==> config.mk <==
export PLATFORM = ihp-sg13g2
export DESIGN_NAME = regfile_access_ctrl_flat
export DESIGN_NICKNAME = d
export VERILOG_FILES = /design/src/rtl/regfile_access_ctrl_if.sv /design/src/rtl/regfile_access_ctrl.sv /design/src/flat_wrapper.sv
export SDC_FILE = /design/constraint.sdc
export NUM_CORES = 1
export LEC_CHECK = 0
export ABC_AREA = 1
export BUFFER_PORTS_ARGS = -buffer_cell sg13g2_buf_2
export CORE_ASPECT_RATIO = 1.2
export CORE_UTILIZATION = 25
export DETAILED_ROUTE_END_ITERATION = 10
export GPL_ROUTABILITY_DRIVEN = 1
export MAX_ROUTING_LAYER = Metal4
export PLACE_DENSITY_LB_ADDON = 0.05
export SYNTH_ARGS = -nofsm -noshare
export SYNTH_HDL_FRONTEND = slang
export SYNTH_SLANG_ARGS = --single-unit
==> constraint.sdc <==
create_clock -name clk -period 1.8 [get_ports clk]
set_input_delay 0.18 -clock clk [delete_from_list [all_inputs] [get_ports clk]]
set_output_delay 0.18 -clock clk [all_outputs]
set_load 0.05 [all_outputs]
==> src/rtl/regfile_access_ctrl_if.sv <==
// rtl/regfile_access_ctrl_if.sv - request/response channel bundle for the register file access sequencer
interface regfile_access_ctrl_if #(
    parameter int DATA_W = 32,
    parameter int ADDR_W = 5
);
    logic              req_valid;
    logic              req_ready;
    logic              req_write;
    logic [ADDR_W-1:0] req_addr_a;
    logic [ADDR_W-1:0] req_addr_b;
    logic [DATA_W-1:0] req_wdata;
    logic              rsp_valid;
    logic              rsp_ready;
    logic [DATA_W-1:0] rsp_data_a;
    logic [DATA_W-1:0] rsp_data_b;
    logic              rsp_err;

    modport master (
        output req_valid, req_write, req_addr_a, req_addr_b, req_wdata, rsp_ready,
        input  req_ready, rsp_valid, rsp_data_a, rsp_data_b, rsp_err
    );

    modport slave (
        input  req_valid, req_write, req_addr_a, req_addr_b, req_wdata, rsp_ready,
        output req_ready, rsp_valid, rsp_data_a, rsp_data_b, rsp_err
    );
endinterface

==> src/rtl/regfile_access_ctrl.sv <==
// rtl/regfile_access_ctrl.sv - register file access sequencer; WRITE_VERIFY_EN adds write readback check
module regfile_access_ctrl #(
    parameter int DATA_W = 32,
    parameter int ADDR_W = 5,
    parameter int CNT_W  = 16
) (
    input  logic                 clk,
    input  logic                 reset,
    regfile_access_ctrl_if.slave bus,
    output logic                 rf_we,
    output logic [ADDR_W-1:0]    rf_wa,
    output logic [DATA_W-1:0]    rf_wd,
    output logic [ADDR_W-1:0]    rf_ra1,
    output logic [ADDR_W-1:0]    rf_ra2,
    input  logic [DATA_W-1:0]    rf_rd1,
    input  logic [DATA_W-1:0]    rf_rd2,
    output logic [CNT_W-1:0]     txn_count
);
    typedef enum logic [2:0] {
        S_IDLE, S_WR, S_RD_ISSUE, S_RD_CAPTURE, S_RSP
    } state_t;

    state_t            state, state_nxt;
    logic              accept, rsp_fire;
    logic              rsp_valid_q, rsp_valid_nxt;
    logic              rsp_err_q, rsp_err_nxt;
    logic [DATA_W-1:0] rsp_data_a_q, rsp_data_a_nxt;
    logic [DATA_W-1:0] rsp_data_b_q, rsp_data_b_nxt;
    logic              rf_we_nxt;
    logic [ADDR_W-1:0] rf_wa_nxt, rf_ra1_nxt, rf_ra2_nxt;
    logic [DATA_W-1:0] rf_wd_nxt;
    logic [CNT_W-1:0]  txn_count_nxt;
    logic              verify_q, verify_nxt;

    assign bus.req_ready  = (state == S_IDLE) && reset;
    assign bus.rsp_valid  = rsp_valid_q;
    assign bus.rsp_err    = rsp_err_q;
    assign bus.rsp_data_a = rsp_data_a_q;
    assign bus.rsp_data_b = rsp_data_b_q;
    assign accept         = bus.req_valid && bus.req_ready;
    assign rsp_fire       = rsp_valid_q && bus.rsp_ready;

    always_ff @(posedge clk) begin
        if (!reset) begin
            state        <= S_IDLE;
            rsp_valid_q  <= 1'b0;
            rsp_err_q    <= 1'b0;
            rsp_data_a_q <= '0;
            rsp_data_b_q <= '0;
            rf_we        <= 1'b0;
            rf_wa        <= '0;
            rf_wd        <= '0;
            rf_ra1       <= '0;
            rf_ra2       <= '0;
            txn_count    <= '0;
            verify_q     <= 1'b0;
        end else begin
            state        <= state_nxt;
            rsp_valid_q  <= rsp_valid_nxt;
            rsp_err_q    <= rsp_err_nxt;
            rsp_data_a_q <= rsp_data_a_nxt;
            rsp_data_b_q <= rsp_data_b_nxt;
            rf_we        <= rf_we_nxt;
            rf_wa        <= rf_wa_nxt;
            rf_wd        <= rf_wd_nxt;
            rf_ra1       <= rf_ra1_nxt;
            rf_ra2       <= rf_ra2_nxt;
            txn_count    <= txn_count_nxt;
            verify_q     <= verify_nxt;
        end
    end

    always_comb begin
        state_nxt = state;
        case (state)
            S_IDLE: begin
                if (accept) begin
                    if (!bus.req_write)            state_nxt = S_RD_ISSUE;
                    else if (bus.req_addr_a == '0) state_nxt = S_RSP;
                    else                           state_nxt = S_WR;
                end
            end
`ifdef WRITE_VERIFY_EN
            S_WR:         state_nxt = S_RD_ISSUE;
`else
            S_WR:         state_nxt = S_RSP;
`endif
            S_RD_ISSUE:   state_nxt = S_RD_CAPTURE;
            S_RD_CAPTURE: state_nxt = S_RSP;
            S_RSP:        if (rsp_fire) state_nxt = S_IDLE;
            default:      state_nxt = S_IDLE;
        endcase
    end

    // Registered outputs follow the state being entered, so valid/we line up with that state.
    always_comb begin
        rf_we_nxt      = (state_nxt == S_WR);
        rsp_valid_nxt  = (state_nxt == S_RSP);
        rf_wa_nxt      = rf_wa;
        rf_wd_nxt      = rf_wd;
        rf_ra1_nxt     = rf_ra1;
        rf_ra2_nxt     = rf_ra2;
        rsp_data_a_nxt = rsp_data_a_q;
        rsp_data_b_nxt = rsp_data_b_q;
        rsp_err_nxt    = rsp_err_q;
        verify_nxt     = verify_q;
        txn_count_nxt  = rsp_fire ? txn_count + CNT_W'(1) : txn_count;
        case (state)
            S_IDLE: begin
                if (accept) begin
                    rsp_data_a_nxt = '0;
                    rsp_data_b_nxt = '0;
                    verify_nxt     = 1'b0;
                    if (bus.req_write) begin
                        rsp_err_nxt = (bus.req_addr_a == '0);
                        if (bus.req_addr_a != '0) begin
                            rf_wa_nxt = bus.req_addr_a;
                            rf_wd_nxt = bus.req_wdata;
                        end
                    end else begin
                        rsp_err_nxt = 1'b0;
                        rf_ra1_nxt  = bus.req_addr_a;
                        rf_ra2_nxt  = bus.req_addr_b;
                    end
                end
            end
            S_WR: begin
`ifdef WRITE_VERIFY_EN
                rf_ra1_nxt = rf_wa;
                verify_nxt = 1'b1;
`endif
            end
            S_RD_CAPTURE: begin
                rsp_data_a_nxt = rf_rd1;
                if (verify_q) begin
                    rsp_data_b_nxt = '0;
                    rsp_err_nxt    = (rf_rd1 != rf_wd);
                end else begin
                    rsp_data_b_nxt = rf_rd2;
                    rsp_err_nxt    = 1'b0;
                end
            end
            default: ;
        endcase
    end
endmodule
==> src/flat_wrapper.sv <==
// flat-port wrapper written by rule: the top's interface ports become plain ports
module regfile_access_ctrl_flat 
#(
    parameter int DATA_W = 32,
    parameter int ADDR_W = 5,
    parameter int CNT_W  = 16
)
  (clk, reset, rf_we, rf_wa, rf_wd, rf_ra1, rf_ra2, rf_rd1, rf_rd2, txn_count, bus_req_valid, bus_req_write, bus_req_addr_a, bus_req_addr_b, bus_req_wdata, bus_rsp_ready, bus_req_ready, bus_rsp_valid, bus_rsp_data_a, bus_rsp_data_b, bus_rsp_err);
  regfile_access_ctrl_if #(.DATA_W(DATA_W), .ADDR_W(ADDR_W)) bus_i ();
  input  logic clk;
  input  logic reset;
  output logic rf_we;
  output logic [ADDR_W-1:0] rf_wa;
  output logic [DATA_W-1:0] rf_wd;
  output logic [ADDR_W-1:0] rf_ra1;
  output logic [ADDR_W-1:0] rf_ra2;
  input  logic [DATA_W-1:0] rf_rd1;
  input  logic [DATA_W-1:0] rf_rd2;
  output logic [CNT_W-1:0] txn_count;
  input wire logic [$bits(bus_i.req_valid)-1:0] bus_req_valid;
  input wire logic [$bits(bus_i.req_write)-1:0] bus_req_write;
  input wire logic [$bits(bus_i.req_addr_a)-1:0] bus_req_addr_a;
  input wire logic [$bits(bus_i.req_addr_b)-1:0] bus_req_addr_b;
  input wire logic [$bits(bus_i.req_wdata)-1:0] bus_req_wdata;
  input wire logic [$bits(bus_i.rsp_ready)-1:0] bus_rsp_ready;
  output wire logic [$bits(bus_i.req_ready)-1:0] bus_req_ready;
  output wire logic [$bits(bus_i.rsp_valid)-1:0] bus_rsp_valid;
  output wire logic [$bits(bus_i.rsp_data_a)-1:0] bus_rsp_data_a;
  output wire logic [$bits(bus_i.rsp_data_b)-1:0] bus_rsp_data_b;
  output wire logic [$bits(bus_i.rsp_err)-1:0] bus_rsp_err;
  assign bus_i.req_valid = bus_req_valid;
  assign bus_i.req_write = bus_req_write;
  assign bus_i.req_addr_a = bus_req_addr_a;
  assign bus_i.req_addr_b = bus_req_addr_b;
  assign bus_i.req_wdata = bus_req_wdata;
  assign bus_i.rsp_ready = bus_rsp_ready;
  assign bus_req_ready = bus_i.req_ready;
  assign bus_rsp_valid = bus_i.rsp_valid;
  assign bus_rsp_data_a = bus_i.rsp_data_a;
  assign bus_rsp_data_b = bus_i.rsp_data_b;
  assign bus_rsp_err = bus_i.rsp_err;
  regfile_access_ctrl #(.DATA_W(DATA_W), .ADDR_W(ADDR_W), .CNT_W(CNT_W)) u_core (.clk(clk), .reset(reset), .bus(bus_i), .rf_we(rf_we), .rf_wa(rf_wa), .rf_wd(rf_wd), .rf_ra1(rf_ra1), .rf_ra2(rf_ra2), .rf_rd1(rf_rd1), .rf_rd2(rf_rd2), .txn_count(txn_count));
endmodule
==> After elaboration in Yosys (flattened, before gate mapping) <==
Cells that the tools add are included.
{ "word_totals": {"reg_bits": 133, "input_bits": 111, "output_inout_bits": 131, "wordCells": 42} }
{ "classes": {"n_addsub": 1, "n_eq_ne": 7, "n_mux": 11, "bitwise_logic": 1, "reduce_logical": 11} }
{ "ops": {"columns": ["cell", "count"], "rows": [
  ["$pmux W32 S2", 2],
  ["$mux W32", 1],
  ["$add A16 B1 Y16 const B", 1],
  ["$mux W3", 4],
  ["$pmux W3 S4", 1],
  ["$eq A3 B1 Y1 const B", 2],
  ["$eq A3 B2 Y1 const B", 2],
  ["$eq A3 B3 Y1 const B", 2],
  ["$logic_not A5 Y1", 1],
  ["$reduce_bool A5 Y1", 1],
  ["$reduce_and A4 Y1", 1],
  ["$logic_and A1 B1 Y1", 3],
  ["$logic_not A3 Y1", 1],
  ["$reduce_and A3 Y1", 1],
  ["$mux W1", 2],
  ["$ne A2 B1 Y1 const B", 1],
  ["$pmux W1 S2", 1],
  ["$reduce_and A2 Y1", 1],
  ["$reduce_bool A2 Y1", 1],
  ["$reduce_or A2 Y1", 1],
  ["$not A1 Y1", 1]
]} }

==> Depth between registers and ports, before layout <==
Gate-level depths: netlist (run 1).
{ "logic_depth": {"ltp_word": 6, "depth_mapped": 10} }

==> Least setup slack after synthesis (run 1) <==
Ideal clock, no wire load.
{ "synth_path": {"kind": "reg2reg", "startpoint": "register u_core.bus.rsp_valid (netlist name)", "endpoint": "register u_core.rf_wd[22]", "setup_ns": 0.126, "t_arrival_ns": 1.894, "t_required_ns": 1.674, "slack_ns": -0.220, "stages_incl_launch_ff": 9, "period_less_slack_ns": 2.020, "path_cell_list": "dfrbpq_1 > nor4_1 > nand2_1 > nor2b_1 > nand2_1 > buf_4 > buf_2 > o21ai_1 > a21oi_1"} }
{ "synth_rtl": {"columns": ["element", "line_no", "text"], "rows": [
  ["end signal: assignment", "regfile_access_ctrl.sv:65", "rf_wd <= rf_wd_nxt;"],
  ["end: declaration", "regfile_access_ctrl.sv:12", "output logic [DATA_W-1:0] rf_wd,"]
]} }

==> Worst setup path after layout (run 1) <==
{ "layout_path": {"startpoint": "register u_core.rsp_valid_q (netlist: u_core.bus.rsp_valid)", "endpoint": "register u_core.txn_count[15]"} }
{ "layout_between": {"elab_chain_cells": 1} }
{ "layout_lines": {"columns": ["element", "line_no", "text"], "rows": [
  ["start: declaration", "regfile_access_ctrl.sv:25", "logic rsp_valid_q, rsp_valid_nxt;"],
  ["start signal: assignment", "regfile_access_ctrl.sv:59", "rsp_valid_q <= rsp_valid_nxt;"],
  ["$logic_and A1 B1 Y1", "regfile_access_ctrl.sv:41", "assign rsp_fire = rsp_valid_q && bus.rsp_ready;"],
  ["end signal: assignment", "regfile_access_ctrl.sv:68", "txn_count <= txn_count_nxt;"],
  ["end: declaration", "regfile_access_ctrl.sv:17", "output logic [CNT_W-1:0] txn_count"]
]} }
No other way between the ends.
A chain may end at the register's enable or synchronous reset.

==> results_tabular.tex, run 1 <==
\begin{tabular}{lr}
\hline
Metric & Value \\
\hline
\multicolumn{2}{l}{\textbf{Finish}} \\
Filler Cell Count & 2,386 \\
Fin nets & 1,153 \\
Share of post-route cells with drive strength above 1 & 30.1\% \\
Diodes inserted & 0 \\
Synthesis-to-layout area growth & 62.5\% \\
\multicolumn{2}{l}{\textbf{Timing}} \\
Accumulated negative setup slack & 0 ns \\
Period Utilization, post-route & 88.5\% \\
Count of final hold-check violations & 0 \\
Normalized max-slew margin & 88.1\% \\
Count of final max-slew check failures & 0 \\
Number of max-fanout violations in the final report & 1 \\
Clock tree skew after final layout & 0.0192 ns \\
\# setup viols final & 0 \\
Setup repair after global routing missed its margin & false \\
Worst-margin pin slew & 0.299 ns \\
Minimum clock period after layout & 1.59 ns \\
Highest Clock Rate & 628 MHz \\
\multicolumn{2}{l}{\textbf{Hold path}} \\
Path category of the worst min-delay check & in2reg \\
\multicolumn{2}{l}{\textbf{Power and ir drop}} \\
Internal portion of total power & 6990 uW \\
Peak supply drop & 5.02 mV \\
Combinational Power Share & 7.5\% \\
Register share of total power & 48.7\% \\
Clock share of power & 43.8\% \\
P\_sw & 1490 uW \\
Leak Pwr & 1.50 uW \\
Power per unit of standard cell area & 535 nW/um2 \\
Proportion of total power due to net switching & 17.5\% \\
Overall power & 8480 uW \\
\multicolumn{2}{l}{\textbf{CTS}} \\
TritonCTS Buffers & 49 \\
Total setup buffers inserted after CTS & 0 \\
Buffer cell driving the clock tree root & sg13g2\_buf\_8 \\
CTS tree & built \\
Clock sink count & 132 \\
H-Tree Level Count & 5 \\
Clock-pin slew reported for the worst setup and hold paths after clock tree synthesis & 0.03 ns \\
Insertion delay of the later-clocked pin in the worst-skew pair & 0.38 ns \\
CTS Buffer Depth & 3 \\
\multicolumn{2}{l}{\textbf{Logic synthesis}} \\
Share of the yosys chip area belonging to registers & 66.3\% \\
Mean area per synthesized cell & 18.7 um2 \\
Mapped Cells & 523 \\
Area share of the largest cell type after synthesis & 66.3\% \\
Synthesized-area fraction occupied by xor and xnor cells & 0\% \\
Distinct cell type count after synthesis & 23 \\
Leading post-synthesis cells by instance count & 132 x sg13g2\_dfrbpq\_1, 81 x sg13g2\_nor2\_1, 64 x sg13g2\_a22oi\_1 \\
Multiplexer fraction of the synthesized cell area & 0\% \\
Largest cells by area after synthesis & sg13g2\_dfrbpq\_1 66\%, sg13g2\_a22oi\_1 7.1\%, sg13g2\_nor2\_1 6.0\% \\
Biggest area consumer among synthesized cells & sg13g2\_dfrbpq\_1 \\
Dominant combinational cell family by area after synthesis & compound AO/OA/AOI/OAI gates \\
Top flip-flop cell by instance count after synthesis & sg13g2\_dfrbpq\_1 \\
Share of the synthesized area in compound gates (AO/OA/AOI/OAI) & 16.5\% \\
Simple-gate area share of the yosys netlist & 11.0\% \\
Most used standard cell by instance count after synthesis & sg13g2\_dfrbpq\_1 \\
Register bit total from synthesis & 132 \\
Post-synthesis instance area & 9760 um2 \\
Warnings from Yosys & 1 \\
\multicolumn{2}{l}{\textbf{Routing}} \\
Initial detailed-routing violation count & 120 \\
Pre-antenna DRT Iters & 4 \\
Post-route antenna net violation count & 0 \\
Count of vias placed by the detailed router & 5,052 \\
Wire length the detailed router placed on Metal2 & 13.2 mm \\
Length of routed Metal3 wiring & 13.0 mm \\
Total detailed-routing wirelength & 26.2 mm \\
Metal4 Wirelength & 85 um \\
Mean number of vias per cell & 4.84 \\
\# DRC & 0 \\
Average routed wire per standard cell & 25.1 um \\
\multicolumn{2}{l}{\textbf{Run}} \\
Maxcap violations & 0 \\
\multicolumn{2}{l}{\textbf{Placed design}} \\
Half-perimeter wire length after placement & 20.7 mm \\
Weighted congestion reported at the end of routability-driven placement & 0.688 \\
Number of buffers added on ports & 241 \\
\multicolumn{2}{l}{\textbf{Worst setup path}} \\
Startpoint Class & flop \\
Endpoint type of the worst setup path & flop \\
Cell with the largest stage delay on the worst path & sg13g2\_dfrbpq\_1 \\
List of cells traversed by the critical path & nand2\_2, nor2\_2, nand4\_1, nor3\_2, nand4\_1, nor3\_2, nand3\_1, nand2b\_2, nor2b\_2 \\
Required time at the endpoint of the critical path & 2.05 ns \\
Worst Setup Path Type & reg2reg \\
Number of buffer and inverter instances along the worst setup path & 0 \\
Cell family with most CP delay & simple AND/OR/NAND/NOR gates \\
Arrival time reported for the critical path endpoint & 1.84 ns \\
Peak fanout along the critical path & 7 \\
Critical Path Max Stage Delay & 0.25 ns \\
\multicolumn{2}{l}{\textbf{Global route}} \\
GRT Resource Usage Total & 8.73\% \\
First-pass GRT wire length & 38.5 mm \\
Initial antenna violation count & 0 \\
Total congestion overflow after global routing & 0 \\
Vias in the first global route & 5,593 \\
Pin count of the biggest net entering global routing & 17 \\
\multicolumn{2}{l}{\textbf{Floorplanning}} \\
N\_taps & 0 \\
Overall die area & 54,100 um2 \\
Standard-cell row count & 56 \\
Die Height & 251 um \\
Number of top-level pins & 242 \\
Die boundary width & 215 um \\
Effective utilization at floorplan & 25.6\% \\
Core footprint & 38,100 um2 \\
\multicolumn{2}{l}{\textbf{Outcome}} \\
Result of the run & complete, but fails checks \\
Violated checks & fanout limit \\
\hline
\end{tabular}
## worst reg2reg max path, stage by stage (launching register included)
cell,delay (ns)
sg13g2_dfrbpq_1,0.25
sg13g2_nand2_2,0.08
sg13g2_nor2_2,0.10
sg13g2_nand4_1,0.20
sg13g2_nor3_2,0.16
sg13g2_nand4_1,0.22
sg13g2_nor3_2,0.17
sg13g2_nand3_1,0.15
sg13g2_nand2b_2,0.05
sg13g2_nor2b_2,0.09
## sequential cells by signal, summed over array words and instances (netlist names)
name and flops:
u_core.bus.rsp_data_a 32, u_core.bus.rsp_data_b 32, u_core.bus.rsp_err 1, u_core.bus.rsp_valid 1
u_core.rf_ra1 5, u_core.rf_ra2 5, u_core.rf_wa 5, u_core.rf_wd 32
u_core.rf_we 1, u_core.state 2, u_core.txn_count 16
## worst paths after layout
check | from | end | depth (start not counted) | slack [ns]
setup / recovery | u_core.bus.rsp_valid | u_core.txn_count[15] | 9 | 0.21
hold / removal | bus_req_wdata[1] | u_core.rf_wd[1] | 3 | 0.02
setup reg to reg | u_core.bus.rsp_valid | u_core.txn_count[15] | 9 | 0.21
hold reg to reg | u_core.rf_wd[15] | u_core.rf_wd[15] | 2 | 0.29
## cells by family (layout without fill, tap and decap cells)
kind of cell / Yosys count / count (layout)
compound gates: 165 / 165
buf+inv: 94 / 484
flops: 132 / 132
other cells: 1 / 132
simple gates: 131 / 131
## stage by stage
| step | hold WS, ns | utilization (%) | std cells | worst slack [ns] | instance area (um2) |
|---|---|---|---|---|---|
| 2_1_floorplan | 0.262 | - | 654 | 0.163 | 10700 |
| 3_3_place_gp | 0.277 | 34.3 | 913 | 0.153 | 13100 |
| 3_5_place_dp | 0.279 | 34.3 | 913 | 0.0946 | 13100 |
| 4_1_cts | 0.000263 | 40.6 | 1021 | 0.0891 | 15500 |
| 5_1_grt | 0.000895 | 41.6 | 1044 | 0.0594 | 15900 |
| 6_report | 0.0240 | 41.6 | 1044 | 0.207 | 15900 |
## power groups by stage
| stage | registers [uW] | clock network (uW) | logic, uW |
|---|---|---|---|
| 6_report | 4130 | 3720 | 634 |
| 5_1_grt | 4130 | 3960 | 690 |
| 4_1_cts | 4130 | 3780 | 604 |
| 3_5_place_dp | 4160 | 0 | 528 |
| 2_1_floorplan | 4290 | 0 | 171 |
| 3_3_place_gp | 4160 | 0 | 526 |
## cell usage in the layout, fill, tap and decap left out
cell | Yosys | layout
sg13g2_inv_2 | 1 | 2
sg13g2_nand2_2 | 3 | 3
sg13g2_nor4_2 | 0 | 1
sg13g2_buf_8 | 0 | 33
sg13g2_a22oi_1 | 64 | 64
sg13g2_dfrbpq_1 | 132 | 132
sg13g2_tiehi | 1 | 132
sg13g2_nor2_1 | 81 | 81
sg13g2_dlygate4sd3_1 | 0 | 78
sg13g2_buf_16 | 0 | 16
sg13g2_nor2b_1 | 6 | 6
sg13g2_buf_2 | 6 | 247
sg13g2_nor3_2 | 3 | 3
sg13g2_buf_4 | 1 | 3
sg13g2_nor2b_2 | 1 | 1
sg13g2_a21oi_2 | 0 | 1
sg13g2_nor2_2 | 3 | 3
sg13g2_nand4_1 | 3 | 3
sg13g2_nand2_1 | 11 | 11
sg13g2_o21ai_1 | 49 | 49
sg13g2_a21oi_1 | 52 | 51
sg13g2_nand3_1 | 3 | 3
sg13g2_nand2b_2 | 1 | 1
sg13g2_inv_1 | 55 | 58
sg13g2_nand2b_1 | 1 | 1
sg13g2_buf_1 | 31 | 47
sg13g2_nor3_1 | 14 | 14
## cell type report
cell class	instances	area, um2	share of cell area (%)
tie cells	132	958	6.04
multi-input cells	296	2700	17.0
inverters	56	308	1.95
clock inverters	4	21.8	0.137
repair buffers	375	3900	24.6
clock buffers	49	1500	9.49
flip-flops and latches	132	6470	40.8
## metal layers
layer / track usage, % / part of all wire, % / up-vias
Metal2: 14.2 / 50 / 2238
Metal4: 0 / 0.32 / 0
Metal5: - / 0 / -
Metal1: - / - / 2799
Metal3: 11.3 / 49 / 15
## what timing repair did
action | CTS | global route
gates resized for setup | 0 | 2
endpoints found under the hold margin | 56 | 25
endpoints found under the setup margin | 0 | 25
hold buffers | 55 | 23
No activity file was read; power rests on OpenSTA's default activity.
==> inputs of run 2 (changes only) <==
--- a/config.mk
+++ b/config.mk
@@ -7,7 +7,7 @@
 export LEC_CHECK = 0
 export ABC_AREA = 1
 export BUFFER_PORTS_ARGS = -buffer_cell sg13g2_buf_2
-export CORE_ASPECT_RATIO = 1.2
+export CORE_ASPECT_RATIO = 0.6
 export CORE_UTILIZATION = 25
 export DETAILED_ROUTE_END_ITERATION = 10
 export GPL_ROUTABILITY_DRIVEN = 1
==> results_tabular.tex, run 2 (same netlist as run 1, synthesis figures left out) <==
\begin{tabular}{lr}
\hline
Metric & Value \\
\hline
\multicolumn{2}{l}{\textbf{Worst setup path}} \\
R2r worst-path depth & 10 \\
Cell family with most CP delay & simple AND/OR/NAND/NOR gates \\
Startpoint of the most critical register-to-register path & u\_core.bus.rsp\_valid \\
Termination of the worst setup path & u\_core.txn\_count[15] \\
Setup slack of the most critical reg-to-reg path & 0.24 ns \\
Worst Setup Path Type & reg2reg \\
Required time at the endpoint of the critical path & 2.05 ns \\
Cell with the largest stage delay on the worst path & sg13g2\_dfrbpq\_1 \\
Arrival time reported for the critical path endpoint & 1.80 ns \\
List of cells traversed by the critical path & nand2\_2, nor2\_2, nand4\_1, nor3\_2, nand4\_1, buf\_4, nor3\_2, nand3\_1, nand2b\_2, nor2b\_2 \\
Destination of the worst register-to-register timing path & u\_core.txn\_count[15] \\
Critical Path Max Stage Delay & 0.25 ns \\
Number of buffer and inverter instances along the worst setup path & 1 \\
Levels on crit path & 10 \\
Peak fanout along the critical path & 7 \\
Startpoint Class & flop \\
Critical path startpoint & u\_core.bus.rsp\_valid \\
Endpoint type of the worst setup path & flop \\
\multicolumn{2}{l}{\textbf{Timing}} \\
Highest Clock Rate & 642 MHz \\
Number of max-fanout violations in the final report & 1 \\
Minimum clock period after layout & 1.56 ns \\
Setup repair after global routing missed its margin & false \\
Worst-margin pin slew & 0.320 ns \\
Clock tree skew after final layout & 0.00543 ns \\
Period Utilization, post-route & 86.6\% \\
Accumulated negative setup slack & 0 ns \\
Count of final max-slew check failures & 0 \\
Final Hold Slack & 0.0251 ns \\
\# setup viols final & 0 \\
Count of final hold-check violations & 0 \\
Normalized max-slew margin & 87.2\% \\
\multicolumn{2}{l}{\textbf{CTS}} \\
Insertion delay of the later-clocked pin in the worst-skew pair & 0.37 ns \\
Cts repair resizes & 0 \\
TritonCTS Buffers & 49 \\
Clock sink count & 132 \\
CTS Buffer Depth & 3 \\
CTS tree & built \\
Buffer cell driving the clock tree root & sg13g2\_buf\_8 \\
Clock-pin slew reported for the worst setup and hold paths after clock tree synthesis & 0.03 ns \\
H-Tree Level Count & 5 \\
\multicolumn{2}{l}{\textbf{Power and ir drop}} \\
Leak Pwr & 1.52 uW \\
Peak supply drop & 8.13 mV \\
Power per unit of standard cell area & 538 nW/um2 \\
\multicolumn{2}{l}{\textbf{Global route}} \\
Initial antenna violation count & 0 \\
First-pass GRT wire length & 39.1 mm \\
Vias in the first global route & 5,586 \\
Total congestion overflow after global routing & 0 \\
GRT Resource Usage Total & 8.64\% \\
Pin count of the biggest net entering global routing & 17 \\
\multicolumn{2}{l}{\textbf{Finish}} \\
Most used cells in the layout excluding fill and tap cells & 245 x sg13g2\_buf\_2, 132 x sg13g2\_dfrbpq\_1, 132 x sg13g2\_tiehi, 81 x sg13g2\_nor2\_1, 67 x sg13g2\_dlygate4sd3\_1 \\
Most common library cell in the layout ignoring fill and taps & sg13g2\_buf\_2 \\
Synthesis-to-layout area growth & 61.1\% \\
Fin nets & 1,146 \\
Diodes inserted & 0 \\
Share of post-route cells with drive strength above 1 & 30.0\% \\
\multicolumn{2}{l}{\textbf{Routing}} \\
Total detailed-routing wirelength & 25.9 mm \\
Pre-antenna DRT Iters & 4 \\
Post-route antenna net violation count & 0 \\
\# DRC & 0 \\
Average routed wire per standard cell & 25.0 um \\
Initial detailed-routing violation count & 151 \\
Mean number of vias per cell & 4.91 \\
Count of vias placed by the detailed router & 5,089 \\
\multicolumn{2}{l}{\textbf{Hold path}} \\
Path category of the worst min-delay check & in2reg \\
\multicolumn{2}{l}{\textbf{Run}} \\
Maxcap violations & 0 \\
\multicolumn{2}{l}{\textbf{Floorplanning}} \\
Core footprint & 38,500 um2 \\
Standard-cell row count & 40 \\
N\_taps & 0 \\
Effective utilization at floorplan & 25.4\% \\
Number of top-level pins & 242 \\
Die Height & 188 um \\
Overall die area & 54,500 um2 \\
Die boundary width & 290 um \\
\multicolumn{2}{l}{\textbf{Placed design}} \\
Number of buffers added on ports & 241 \\
Half-perimeter wire length after placement & 20.7 mm \\
Weighted congestion reported at the end of routability-driven placement & 0.672 \\
\multicolumn{2}{l}{\textbf{Outcome}} \\
Result of the run & complete, but fails checks \\
Violated checks & fanout limit \\
\hline
\end{tabular}
run 2: cell types whose count changed in the layout (fill, tap and decap cells not counted), sizes merged:
cell         delta
buf             +4
dlygate4sd3    -11
run 2: tightest hold or removal path, cell delays in order:
cell            delay [ns]
sg13g2_buf_2          0.06
sg13g2_a22oi_1        0.08
sg13g2_nor2_1         0.04
run 2: how the worst min path moves through the flow:
stage                      startpoint                   endpoint  cells past startpoint
floorplan               bus_req_write            u_core.state[1]                      1
global placement      u_core.rf_wd[1]            u_core.rf_wd[1]                      2
detailed placement   u_core.rf_wd[12]           u_core.rf_wd[12]                      2
CTS                 bus_req_addr_a[1]            u_core.rf_wa[1]                      3
global route        bus_req_wdata[11]           u_core.rf_wd[11]                      3
finish                     rf_rd1[16]  u_core.bus.rsp_data_a[16]                      3
run 2: per-layer routing:
| metal | vias up | wire [um] | GRT usage (%) |
|---|---|---|---|
| Metal1 | 2774 | - | - |
| Metal2 | 2258 | 14900 | 15.7 |
| Metal3 | 57 | 10700 | 9.80 |
| Metal4 | 0 | 327 | 0.102 |
| Metal5 | - | 0 | - |
run 2: what timing repair did:
item / in CTS / in global routing
hold buffers: 66 / 1
setup buffers: 0 / 1
setup endpoints to repair: 0 / 1
endpoints found under the hold margin: 65 / 1
run 2: metrics by stage:
step / std cells / util [%] / total power [uW] / cell area [um2] / setup slack [ns]
after global placement: 916 / 34.0 / 4690 / 13100 / 0.217
final: 1037 / 40.9 / 8460 / 15700 / 0.242
after global routing: 1037 / 40.9 / 8760 / 15700 / 0.0786
after CTS: 1035 / 40.8 / 8540 / 15700 / 0.162
after detailed placement: 916 / 34.0 / 4690 / 13100 / 0.173
after floorplan: 654 / - / 4460 / 10700 / 0.163
run 2: final cells by class:
class,count,area (um2)
fill,2426,22700
sequential,132,6470
timing repair buffer,368,3770
multi-input combinational,296,2690
clock buffer,49,1500
tie,132,958
inverter,56,307
clock inverter,4,21.8
run 2: where the power goes:
part | total, uW | internal (uW) | switching (uW)
Clock | 3710 | 2640 | 1070
Sequential | 4130 | 4090 | 34.1
Combinational | 618 | 251 | 367
Total | 8460 | 6980 | 1470
